**config.mk**
```make
export PLATFORM = asap7
export DESIGN_NAME = mc_sequencer
export DESIGN_NICKNAME = d
export VERILOG_FILES = /design/src/rtl/mc_sequencer.sv
export SDC_FILE = /design/constraint.sdc
export NUM_CORES = 1
export LEC_CHECK = 0
export BUFFER_PORTS_ARGS = -buffer_cell BUFx2_ASAP7_75t_R
export CAP_MARGIN = 10
export CORE_ASPECT_RATIO = 0.8
export CORE_MARGIN = 1
export CORE_UTILIZATION = 42
export CORNER = TC
export CTS_CLUSTER_SIZE = 25
export DETAILED_ROUTE_END_ITERATION = 16
export PLACE_DENSITY = 0.78
export SYNTH_ARGS = -nofsm -noshare
export SYNTH_HDL_FRONTEND = slang
export SYNTH_SLANG_ARGS = --single-unit
```
**constraint.sdc**
```tcl
# times in ps, capacitances in fF
create_clock -name clk -period 303 [get_ports clk]
set_input_delay 60.6 -clock clk [delete_from_list [all_inputs] [get_ports clk]]
set_output_delay 60.6 -clock clk [all_outputs]
set_load 1 [all_outputs]
```
**src/rtl/mc_sequencer.sv**
```systemverilog
// mc_sequencer: multi-cycle KGP-RISC control FSM (FETCH/DECODE/EXEC/MEM/WB) with one handshaked memory port
//
// Ports:
//   clk, rst          clock, synchronous active-high reset
//   run               level; 1 = execute, 0 = park in IDLE at the next instruction boundary
//   opcode            IR[31:26], latched in DECODE
//   mem_ready         memory completes the current request this cycle
//   mem_req/mem_we    memory request (held until mem_ready) and write qualifier
//   mem_addr_sel      0 = PC, 1 = ALU result
//   ir_write/pc_write IR load and PC+4 pulses on fetch completion
//   branch_en         branch/jump resolve strobe
//   reg_write         register-file write strobe
//   reg_dst/mem2reg   writeback register and data selects
//   alu_src/lbl_sel/jmp_sel  datapath operand and branch-target selects
//   busy/fault        activity and sticky fault flags
//   instr_count       retired instructions, wraps
//
// Parameters: MEM_TIMEOUT (0 disables the memory timeout), CNT_W.
// Build option: define ILLEGAL_TRAP_EN to send unlisted opcodes to FAULT instead of retiring them as NOPs.
module mc_sequencer #(
  parameter int MEM_TIMEOUT = 16,
  parameter int CNT_W = 32
) (
  input  logic             clk,
  input  logic             rst,
  input  logic             run,
  input  logic [5:0]       opcode,
  input  logic             mem_ready,
  output logic             mem_req,
  output logic             mem_we,
  output logic             mem_addr_sel,
  output logic             ir_write,
  output logic             pc_write,
  output logic             branch_en,
  output logic             reg_write,
  output logic [1:0]       reg_dst,
  output logic [1:0]       mem2reg,
  output logic             alu_src,
  output logic             lbl_sel,
  output logic             jmp_sel,
  output logic             busy,
  output logic             fault,
  output logic [CNT_W-1:0] instr_count
);
  typedef enum logic [2:0] {IDLE, FETCH, DECODE, EXEC, MEM, WB, FAULT} state_t;
  localparam int WW = $clog2(MEM_TIMEOUT + 2);
  localparam logic [WW-1:0] WAIT_LAST = WW'(MEM_TIMEOUT == 0 ? 0 : MEM_TIMEOUT - 1);
`ifdef ILLEGAL_TRAP_EN
  localparam bit TRAP = 1'b1;
`else
  localparam bit TRAP = 1'b0;
`endif
  state_t state_q, state_d;
  logic [5:0] opcode_q, opcode_d;
  logic [WW-1:0] wait_q, wait_d;
  logic [CNT_W-1:0] cnt_q, cnt_d;
  logic is_r, is_addi, is_cmpi, is_lw, is_sw, is_b, is_lbl, is_br, is_bl, legal, timeout;
  state_t ret_s;
  assign is_r    = opcode_q == 6'b000000;
  assign is_addi = opcode_q == 6'b001000;
  assign is_cmpi = opcode_q == 6'b001001;
  assign is_lw   = opcode_q == 6'b010000;
  assign is_sw   = opcode_q == 6'b011000;
  assign is_b    = opcode_q == 6'b101000 || opcode_q == 6'b101001 || opcode_q == 6'b101010;
  assign is_lbl  = opcode_q[5:3] == 3'b110;
  assign is_br   = opcode_q == 6'b100000;
  assign is_bl   = opcode_q == 6'b101011;
  assign legal   = is_r | is_addi | is_cmpi | is_lw | is_sw | is_b | is_lbl | is_br | is_bl;
  // A stalled request faults on the cycle that would be its MEM_TIMEOUT-th wait; ready in that cycle wins.
  assign timeout = MEM_TIMEOUT != 0 && !mem_ready && wait_q == WAIT_LAST;
  assign ret_s   = run ? FETCH : IDLE;
  assign busy    = state_q != IDLE && state_q != FAULT;
  assign fault   = state_q == FAULT;
  assign instr_count = cnt_q;
  always_comb begin
    state_d = state_q;
    opcode_d = opcode_q;
    wait_d = '0;
    cnt_d = cnt_q;
    mem_req = 1'b0;
    mem_we = 1'b0;
    mem_addr_sel = 1'b0;
    ir_write = 1'b0;
    pc_write = 1'b0;
    branch_en = 1'b0;
    reg_write = 1'b0;
    reg_dst = 2'b00;
    mem2reg = 2'b00;
    alu_src = 1'b0;
    lbl_sel = 1'b0;
    jmp_sel = 1'b0;
    case (state_q)
      IDLE: state_d = run ? FETCH : IDLE;
      FETCH: begin
        mem_req = 1'b1;
        ir_write = mem_ready;
        pc_write = mem_ready;
        wait_d = mem_ready ? '0 : wait_q + 1'b1;
        state_d = mem_ready ? DECODE : timeout ? FAULT : FETCH;
      end
      DECODE: begin
        opcode_d = opcode;
        state_d = EXEC;
      end
      EXEC: begin
        alu_src = is_addi | is_cmpi | is_lw | is_sw;
        branch_en = is_b | is_lbl | is_br | is_bl;
        lbl_sel = is_lbl;
        jmp_sel = is_br;
        reg_write = is_bl;
        reg_dst = is_bl ? 2'b11 : 2'b00;
        if (is_r || is_addi || is_cmpi) state_d = WB;
        else if (is_lw || is_sw) state_d = MEM;
        else if (TRAP && !legal) state_d = FAULT;
        else begin
          state_d = ret_s;
          cnt_d = cnt_q + 1'b1;
        end
      end
      MEM: begin
        mem_req = 1'b1;
        mem_addr_sel = 1'b1;
        alu_src = 1'b1;
        mem_we = is_sw;
        wait_d = mem_ready ? '0 : wait_q + 1'b1;
        state_d = mem_ready ? (is_lw ? WB : ret_s) : timeout ? FAULT : MEM;
        cnt_d = mem_ready && !is_lw ? cnt_q + 1'b1 : cnt_q;
      end
      WB: begin
        reg_write = 1'b1;
        mem2reg = is_lw ? 2'b01 : 2'b11;
        alu_src = is_addi | is_cmpi | is_lw;
        state_d = ret_s;
        cnt_d = cnt_q + 1'b1;
      end
      FAULT: state_d = FAULT;
      default: state_d = IDLE;
    endcase
  end
  always_ff @(posedge clk) begin
    if (rst) begin
      state_q <= IDLE;
      opcode_q <= '0;
      wait_q <= '0;
      cnt_q <= '0;
    end else begin
      state_q <= state_d;
      opcode_q <= opcode_d;
      wait_q <= wait_d;
      cnt_q <= cnt_d;
    end
  end
endmodule

```
==> summary.txt, run 1 <==
Detailed routing
  • M3 wire len: 394 um
  • WL final: 813 um
  • WL M2: 331 um
  • TritonRoute pass-1 iters: 4
  • Vias: 3215
  • DRC Markers: 0
  • M4 WL post-DR: 69 um
  • Final ANT Viol Nets: 0
  • DR vias/cell: 6.46
  • Drt initial violations: 47
  • Wire length per cell: 1.63 um

Critical path
  • Max FO, Critical Path: 6
  • Crit path max-delay family: compound AO/OA/AOI/OAI gates
  • Worst endpoint data arrival time: 276 ps
  • Max stage delay cell, worst path: DFFHQNx1
  • Crit end category: primary output
  • Reg2reg end: instr_count[22]$_SDFFE_PP0P_
  • CP max stage delay: 65 ps
  • Worst setup SP type: register
  • Required time of the critical path: 242 ps
  • Register-to-Register Path Depth: 7
  • Levels on crit path: 7
  • Critical-path cell list: INVx2 > BUFx3 > AND3x4 > AO21x1 > OA21x2 > AO21x1 > BUFx3
  • WS Path Type: reg -> out
  • Register-to-register setup slack: -3 ps
  • Reg2reg start: instr_count[4]$_SDFFE_PP0P_
  • Buffers & Inverters on Critical Path: 3

Floorplanning
  • Starting Density: 0.431
  • Die W: 12.7 um
  • Die Y: 10.5 um
  • # rows: 31
  • Die area: 133 um^2
  • I/O Pins: 58
  • Core area: 88.6 um^2

Global route
  • First-pass GRT wire length: 1.33 mm
  • Total track usage: 0.0732
  • Largest net degree at the start of global routing: 30
  • Vias in the first global route: 3051
  • Grt total ovfl: 0

Clock network
  • Root Buffer: BUFx2
  • Hold-fix buffers, CTS: 0
  • Clock slew seen by the registers of the worst setup and hold paths: 39 ps
  • Total CTS buffers: 5
  • CTS Buffer Depth: 2
  • Clk sink count: 46
  • CTS tree: built
  • H-tree Lvls: 2
  • Clock latency on the worst-skew pair: between 50 and 60 ps

Finish
  • # fillers: 477
  • Finished Cell Area: 50.8 um^2
  • Antenna Cells: 0
  • Layout Cells excl Fill: about 500
  • Fraction of layout instances using a drive strength above 1: 0.495
  • Layout net count: 447
  • Synthesis-to-layout area growth: 33.2%
  • Post-layout util: 0.574

Timing
  • Tcrit/Tclk final: 1.11
  • Final Max Slew Viols: 0
  • Hold slack: roughly 31 ps
  • Rel. slew slack: 0.680
  • Worst Max-Slew Pin Slew: between 100 and 150 ps
  • Max Fclk: around 3000 MHz
  • RSZ-0062 raised after global routing: true
  • Fin Clk Skew: 4.95 ps
  • Setup Viol. Count Final: 10
  • Final WS setup: -33.8 ps
  • Final hold viol count: 0
  • Post-layout minimum cycle time: about 340 ps

Place
  • Detailed placement HPWL: 607 um
  • Cell total after placement: 470
  • Placer Congestion: about 0.52
  • Port Buffers: 57
  • Cell Area, Placed: ~47 um^2

Logic synthesis
  • Mapped Avg Cell Area: approximately 0.12 um^2
  • Seq cells post-synth: 46
  • Yosys warns: 1
  • Sequential share of the synthesized area: 0.351
  • Netlist cell types: 28
  • Post-synthesis cell count: roughly 320
  • Mapped Area: 38.2 um^2
  • Syn Nets: 325

Power and ir drop
  • Switching share of power: 0.259
  • Internal Dissipation: 234 uW
  • Pwr Density: 6230 mW/mm^2
  • Maximum vdd drop: 2.39 mV
  • Pleak: 59.3 nW
  • Total power: around 320 uW
  • Combinational power share: 0.175
  • Part of the power in registers: 0.581
  • Psw: 82.1 uW
  • Clock group share of total power: 0.244

Hold path
  • Hold path depth: 2
  • Hold Crit Endpoint: opcode_q[3]$_SDFFE_PP0P_
  • HP Start: opcode[3]
  • HP Class: in -> reg

Flow run
  • Max-cap violations: 0

Status
  • Failing checks: negative setup slack
  • Status: finished with violations
==> power by group through the flow <==
| stage | sequential [mW] | combinational [mW] | clock, mW |
|---|---|---|---|
| global placement | 0.192 | 0.0454 | 0 |
| detailed placement | 0.192 | 0.0461 | 0 |
| global route | 0.184 | 0.0575 | 0.0822 |
| floorplan | 0.193 | 0.0330 | 0 |
| finish | 0.184 | 0.0554 | 0.0772 |
| CTS | 0.184 | 0.0523 | 0.0775 |
==> through the flow <==
stage          setup slack, ps  setup TNS, ps
3_3_place_gp              1.67              0
5_1_grt                  -41.0           -208
2_1_floorplan            -19.4          -66.0
4_1_cts                  -30.0           -117
6_report                 -33.8           -107
3_5_place_dp             -2.61          -2.61
==> how the worst max path moves through the flow <==
stage	startpoint	end	slack [ps]
3_3_place_gp	instr_count[4]$_SDFFE_PP0P_	instr_count[26]$_SDFFE_PP0P_	2
2_1_floorplan	instr_count[0]$_SDFFE_PP0P_	instr_count[24]$_SDFFE_PP0P_	-19
3_5_place_dp	instr_count[0]$_SDFFE_PP0P_	instr_count[26]$_SDFFE_PP0P_	-3
4_1_cts	opcode_q[3]$_SDFFE_PP0P_	branch_en	-30
5_1_grt	opcode_q[3]$_SDFFE_PP0P_	alu_src	-41
6_report	state_q[2]$_SDFF_PP0_	alu_src	-34
==> layer usage <==
layer | part of all wire | vias to the layer above | global-route usage
M1 | - | 1318 | -
M2 | 0.41 | 1708 | 0.170
M3 | 0.48 | 160 | 0.146
M4 | 0.085 | 29 | 0.0255
M5 | 0.022 | 0 | 0.0135
M6 | 0 | 0 | 0
M7 | 0 | - | 0
==> sequential cells by signal, summed over array words and instances, names as in the netlist <==
name,cells
instr_count,32
state_q,3
opcode_q,6
wait_q,5
==> Yosys cell counts (all sizes together) <==
master	number	share of area
DFFHQN	46	0.35
INV	42	0.049
OR3	25	0.057
OAI21	22	0.067
AND2	20	0.046
AND3	20	0.046
AO21	20	0.046
BUF	18	0.041
OR4	15	0.041
NAND2	14	0.034
NOR2	11	0.025
OA211	11	0.034
OR2	10	0.023
XNOR2	10	0.042
OA21	7	0.019
AOI21	6	0.018
OR5	6	0.018
AND4	5	0.013
NOR3	2	0.0084
XOR2	2	0.0084
AND5	1	0.0031
AO221	1	0.0038
AO31	1	0.0061
==> cell usage in the layout, fill, tap and decap left out <==
cell / synthesis / routed
BUFx3: 3 / 73
NOR2x1: 11 / 11
AND2x4: 0 / 3
INVx1: 41 / 38
OA21x2: 7 / 7
AO21x2: 0 / 7
OR2x2: 10 / 10
AND3x4: 0 / 1
OA211x2: 11 / 11
AOI21x1: 6 / 6
NAND2x2: 1 / 1
DFFHQNx1: 46 / 46
INVx2: 1 / 3
AO21x1: 20 / 14
BUFx4f: 0 / 3
BUFx6f: 3 / 6
NOR3x1: 2 / 2
AND5x2: 0 / 1
OAI21x1: 22 / 22
BUFx2: 12 / 56
AND4x1: 5 / 4
AND2x2: 20 / 17
OR5x1: 6 / 6
INVx3: 0 / 1
AO221x1: 1 / 1
OR4x1: 13 / 13
AND4x2: 0 / 1
OR4x2: 2 / 2
XNOR2x2: 10 / 10
AND3x1: 20 / 19
AO31x2: 1 / 1
NAND2x1: 13 / 13
XOR2x2: 2 / 2
OR3x1: 25 / 25
==> layout make-up <==
| type | count | area [um^2] | area share |
|---|---|---|---|
| Clock buffer | 6 | 0.481 | 0.00947 |
| Sequential cell | 46 | 13.4 | 0.264 |
| Timing Repair Buffer | 132 | 11.2 | 0.221 |
| Multi-Input combinational cell | 210 | 22.0 | 0.433 |
| Tap cell | 62 | 1.81 | 0.0356 |
| Inverter | 42 | 1.91 | 0.0376 |
==> worst reg2reg max path, delay by kind of cell (launching register included) <==
kind            cells  stage delay [ps]
compound gates      1               33
simple gates        5              178
flops               1               62
buf+inv             1               22
==> what timing repair did <==
action	4_1_cts	5_1_grt
setup buffers	10	11
setup endpoints to repair	18	29
gates cloned	0	1
gates resized for setup	15	13
pin swaps	6	11
==> kinds of logic (layout without fill, tap and decap cells) <==
logic type,count (synthesis),after routing,share of synthesized area
AOI/OAI and AO/OA,68,69,0.194
xor gates and xnor gates,12,12,0.0504
buffers and inverters,60,180,0.0898
DFF,46,46,0.351
and+or+nand+nor,129,129,0.315
Power figures use the tool's default switching activity.
==> run 2: changes to the inputs <==
--- a/config.mk
+++ b/config.mk
@@ -13,7 +13,7 @@
 export CORNER = TC
 export CTS_CLUSTER_SIZE = 25
 export DETAILED_ROUTE_END_ITERATION = 16
-export PLACE_DENSITY = 0.78
+export PLACE_DENSITY = 0.76
 export SYNTH_ARGS = -nofsm -noshare
 export SYNTH_HDL_FRONTEND = slang
 export SYNTH_SLANG_ARGS = --single-unit
==> constraint.sdc (replaced) <==
# times in ps, capacitances in fF
create_clock -name clk -period 320 [get_ports clk]
set_input_delay 64 -clock clk [delete_from_list [all_inputs] [get_ports clk]]
set_output_delay 64 -clock clk [all_outputs]
set_load 1 [all_outputs]
==> run 2 against run 1 <==
  * The flow still finishes with violations (negative setup slack)
  * Die area stayed put
  * First-iteration DRC count increased by 55%
  * Hold slack gained 0.90 ps
  * Register-to-register slack gained 11 ps
  * Critical endpoint unchanged
==> summary.txt, run 2 (same netlist as run 1, synthesis figures left out) <==
Finish
  • Most common cell after layout, fill and taps aside: BUFx3
  • Synthesis-to-layout area growth: 29.0%
  • Layout net count: ~430
  • # fillers: 461
  • Antenna Cells: 0
  • Commonest non-fill, non-tap cells in the layout: BUFx3 (59), BUFx2 (55), DFFHQNx1 (46), INVx1 (38), OR3x1 (25)
  • Fraction of layout instances using a drive strength above 1: 0.465
  • Max reg flops: 32

Timing
  • RSZ-0062 raised after global routing: true
  • Setup Viol. Count Final: 3
  • Rel. slew slack: 0.675
  • Final Max Slew Viols: 0
  • Fin Clk Skew: approximately 5.8 ps
  • Max Fclk: roughly 2900 MHz
  • Post-layout minimum cycle time: 346 ps
  • Hold slack: 32.3 ps
  • Worst Max-Slew Pin Slew: between 100 and 150 ps
  • Final hold viol count: 0
  • Tcrit/Tclk final: 1.08
  • Setup_tns: -31.0 ps
  • Final WS setup: -26.3 ps

Critical path
  • CP max stage delay: around 70 ps
  • Critical-path cell list: BUFx3 > AND2x4 > AO21x1 > AO21x1 > OA21x2 > AO21x1 > BUFx3
  • Register-to-Register Path Depth: 8
  • Worst endpoint data arrival time: 282 ps
  • Crit end category: primary output
  • Worst setup SP type: register
  • WS Path Type: reg -> out
  • Cell mode on critical path: AO21x1
  • Max stage delay cell, worst path: DFFHQNx1
  • CP startpoint: opcode_q[4]$_SDFFE_PP0P_
  • Levels on crit path: 7
  • Buffers & Inverters on Critical Path: 2
  • Reg2reg start: opcode_q[4]$_SDFFE_PP0P_
  • Required time of the critical path: 256 ps
  • Max FO, Critical Path: 3
  • Crit path max-delay family: compound AO/OA/AOI/OAI gates

Clock network
  • Clock slew seen by the registers of the worst setup and hold paths: 43 ps
  • Root Buffer: BUFx2
  • H-tree Lvls: 2
  • Hold-fix buffers, CTS: 0
  • CTS Buffer Depth: 2
  • Clock latency on the worst-skew pair: around 56 ps
  • Total CTS buffers: 5
  • Clk sink count: 46
  • CTS tree: built

Global route
  • Largest net degree at the start of global routing: 21
  • Total track usage: 0.0724
  • First-pass GRT wire length: approximately 1.3 mm
  • Vias in the first global route: 2897
  • Grt total ovfl: 0

Place
  • Detailed placement HPWL: 586 um
  • Worst slack at placement: about 1.6 ps
  • Port Buffers: 57
  • Placer Congestion: 0.522

Floorplanning
  • Starting Density: 0.431
  • I/O Pins: a little under 60
  • # rows: 31
  • Core area: 88.6 um^2
  • Die W: between 10 and 15 um
  • Die area: 133 um^2
  • Die Y: 10.5 um

Detailed routing
  • WL M2: 303 um
  • M3 wire len: 383 um
  • Final ANT Viol Nets: 0
  • DR vias/cell: approximately 6.6
  • Drt initial violations: 73
  • WL final: ~790 um
  • TritonRoute pass-1 iters: 3
  • Wire length per cell: 1.65 um
  • M4 WL post-DR: ~84 um
  • DRC Markers: 0
  • Vias: 3165

Hold path
  • HP Class: in -> reg
  • Hold path depth: 2
  • HP Start: opcode[0]

Power and ir drop
  • Maximum vdd drop: 2.37 mV
  • Total power: approximately 320 uW
  • Pwr Density: 6450 mW/mm^2
  • Pleak: 55.4 nW

Status
  • Failing checks: negative setup slack
  • Status: finished with violations

Flow run
  • Max-cap violations: 0
## run 2: cell count changes in the layout (fill, tap and decap cells not counted), sizes merged
cell | before | now
AO21 | 21 | 20
BUF | 138 | 122
## run 2: final cells by class
class | instances | area (um^2) | area share
timing repair buffer | 114 | 9.61 | 0.195
inverter | 42 | 1.90 | 0.0385
sequential | 46 | 13.4 | 0.273
multi-input combinational | 209 | 21.7 | 0.442
clock buffer | 8 | 0.758 | 0.0154
tap | 62 | 1.81 | 0.0367
## run 2: layer usage
layer  GRT usage  share of wire  vias to the layer above
M5        0.0160          0.027                        0
M2         0.163           0.38                     1662
M7             0              0                        -
M3         0.144           0.48                      191
M6             0              0                        0
M1             -              -                     1280
M4        0.0282           0.11                       32
## run 2: metrics by stage
| stage | util | area, um^2 | std cells |
|---|---|---|---|
| final | 0.556 | 49.2 | 481 |
| after CTS | 0.546 | 48.4 | 477 |
| after global placement | 0.527 | 46.7 | 461 |
| after floorplan | - | 38.2 | 315 |
| after global routing | 0.556 | 49.2 | 481 |
| after detailed placement | 0.527 | 46.7 | 461 |
## run 2: worst paths after layout
| kind | slack [ps] | endpoint |
|---|---|---|
| max | -26 | alu_src |
| max reg2reg | 8 | instr_count[9]$_SDFFE_PP0P_ |
| min | 32 | opcode_q[0]$_SDFFE_PP0P_ |
| min reg2reg | 66 | wait_q[2]$_SDFF_PP0_ |
## run 2: what timing repair did
item	in CTS	in global routing
gates resized for setup	12	12
endpoints found under the hold margin	0	0
endpoints found under the setup margin	12	11
pin swaps	5	5
setup buffers	8	4
## run 2: report_power, final
part           internal, mW  switching, mW  total [mW]  leakage (nW)
registers             0.172        0.00182       0.174          10.1
clock network        0.0377         0.0549      0.0926         0.853
logic                0.0267         0.0238      0.0505          44.4
total                 0.237         0.0805       0.317          55.4
==> run 3: changes to the inputs <==
==> constraint.sdc (replaced) <==
# times in ps, capacitances in fF
create_clock -name clk -period 443 [get_ports clk]
set_input_delay 88.6 -clock clk [delete_from_list [all_inputs] [get_ports clk]]
set_output_delay 88.6 -clock clk [all_outputs]
set_load 1 [all_outputs]
==> run 3 against run 2 <==
  * The run now ends clean
  * Total power decreased by 24%
  * Sequential share of layout area rose by 3.4 points
  * Non-clock buffer count is 56 lower
  * Sequential cell count is the same
  * Die area unchanged
  * Final cell count fell by 12%
  * Worst setup slack improved by 59 ps
  * Clock skew is 0.39 ps higher
  * Cell area shrank 11%
  * Clock-buffer cell count shrank 1
  * Critical endpoint is now reg_write
==> summary.txt, run 3 (same netlist as run 1, synthesis figures left out) <==
Clock network
  • PostCTS Resize Cnt: 0
  • Total CTS buffers: 5
  • Number of setup buffers added after CTS: 0
  • Hold-fix buffers, CTS: 0
  • Clk sink count: between 40 and 50
  • Root Buffer: BUFx2
  • CTS Buffer Depth: 2
  • Clock latency on the worst-skew pair: 58 ps
  • Clock slew seen by the registers of the worst setup and hold paths: 45 ps
  • H-tree Lvls: 2
  • CTS tree: built

Critical path
  • Max FO, Critical Path: 8
  • Required time of the critical path: 354 ps
  • Register-to-Register Path Depth: 6
  • Reg2reg end: instr_count[9]$_SDFFE_PP0P_
  • Worst setup SP type: register
  • Worst endpoint data arrival time: 322 ps
  • Reg2reg start: opcode_q[0]$_SDFFE_PP0P_
  • Register-to-register setup slack: about 76 ps
  • Crit end category: primary output
  • WS Path Type: reg -> out

Place
  • Port Buffers: 57
  • Cell Area, Placed: 42.6 um^2
  • Worst slack at placement: 68.1 ps
  • Placer Congestion: about 0.52
  • Detailed placement HPWL: 537 um

Floorplanning
  • Starting Density: 0.431
  • I/O Pins: 58
  • Die area: 133 um^2
  • Die Y: 10.5 um
  • # rows: 31
  • Die W: about 13 um
  • Core area: 88.6 um^2

Global route
  • Total track usage: 0.0654
  • Grt total ovfl: 0
  • First-pass GRT wire length: about 1.2 mm
  • Vias in the first global route: 2641
  • Largest net degree at the start of global routing: 26

Detailed routing
  • Wire length per cell: 1.67 um
  • DRC Markers: 0
  • DR vias/cell: 6.77
  • WL final: slightly above 700 um
  • Drt initial violations: 65
  • Vias: around 2900
  • Final ANT Viol Nets: 0
  • TritonRoute pass-1 iters: 3

Timing
  • Worst Max-Slew Pin Slew: 102 ps
  • Final hold viol count: 0
  • Rel. slew slack: 0.681
  • Post-layout minimum cycle time: 410 ps
  • Max Fclk: 2440 MHz
  • Final WS setup: 32.7 ps
  • Hold slack: about 55 ps
  • Setup Viol. Count Final: 0
  • Setup_tns: 0 ps
  • RSZ-0062 raised after global routing: false
  • Tcrit/Tclk final: 0.926
  • Final Max Slew Viols: 0
  • Fin Clk Skew: just over 6 ps

Hold path
  • Hold Crit Endpoint: opcode_q[4]$_SDFFE_PP0P_
  • HP Start: opcode[4]
  • Hold path depth: 2
  • HP Class: in -> reg

Finish
  • Synthesis-to-layout area growth: 14.6%
  • Post-layout util: 0.494
  • Finished Cell Area: 43.8 um^2
  • Antenna Cells: 0
  • Multi-input logic area: 21.3 um^2
  • Sequential cell area: approximately 13 um^2
  • Commonest non-fill, non-tap cells in the layout: BUFx2 (62), DFFHQNx1 (46), INVx1 (41), OR3x1 (25), OAI21x1 (22)
  • Most common cell after layout, fill and taps aside: BUFx2
  • Fraction of layout instances using a drive strength above 1: 0.361
  • Max reg flops: 32
  • # fillers: just under 500
  • Layout net count: 372

Status
  • Status: finished clean

Power and ir drop
  • Maximum vdd drop: ~2.4 mV
  • Pwr Density: roughly 5500 mW/mm^2
  • Pleak: 42.9 nW

Flow run
  • Max-cap violations: 0
[run 3: worst max-delay path: stages (launching register included)]
cell	delay, ps
DFFHQNx1	87
INVx2	28
OR3x1	38
NOR2x1	20
AND5x1	50
OR2x2	23
BUFx2	17
[run 3: report_power, final]
part,leakage [nW],internal [mW],switching (mW),total (mW)
combinational,31.4,0.0121,0.0127,0.0248
sequential,10.1,0.125,0.00371,0.128
clock,1.49,0.0448,0.0439,0.0887
total,42.9,0.181,0.0602,0.242
[run 3: area by class of cell]
type,count,share of cell area
flip-flops and latches,46,0.307
repair buffers,58,0.0970
multi-input cells,209,0.488
clock inverters,1,0.00233
well taps,62,0.0413
inverters,42,0.0423
clock buffers,7,0.0230
[run 3: worst max path at each step]
stage	start	to	cells past startpoint
2_1_floorplan	instr_count[2]$_SDFFE_PP0P_	instr_count[24]$_SDFFE_PP0P_	7
3_3_place_gp	mem_ready	instr_count[9]$_SDFFE_PP0P_	7
3_5_place_dp	mem_ready	instr_count[9]$_SDFFE_PP0P_	7
4_1_cts	state_q[2]$_SDFF_PP0_	reg_write	6
5_1_grt	state_q[2]$_SDFF_PP0_	reg_write	6
6_report	state_q[2]$_SDFF_PP0_	reg_write	6
[run 3: stage by stage]
step | std cells | power (mW)
3_3_place_gp | 417 | 0.158
2_1_floorplan | 315 | 0.155
3_5_place_dp | 417 | 0.159
6_report | 425 | 0.242
4_1_cts | 425 | 0.242
5_1_grt | 425 | 0.247
[run 3: metal layers]
layer | global-route usage | vias to the layer above | wire [um]
M7 | 0 | - | 0
M4 | 0.0261 | 37 | 71
M3 | 0.117 | 173 | 311
M2 | 0.155 | 1500 | 296
M6 | 0 | 0 | 0
M1 | - | 1168 | -
M5 | 0.0222 | 0 | 31
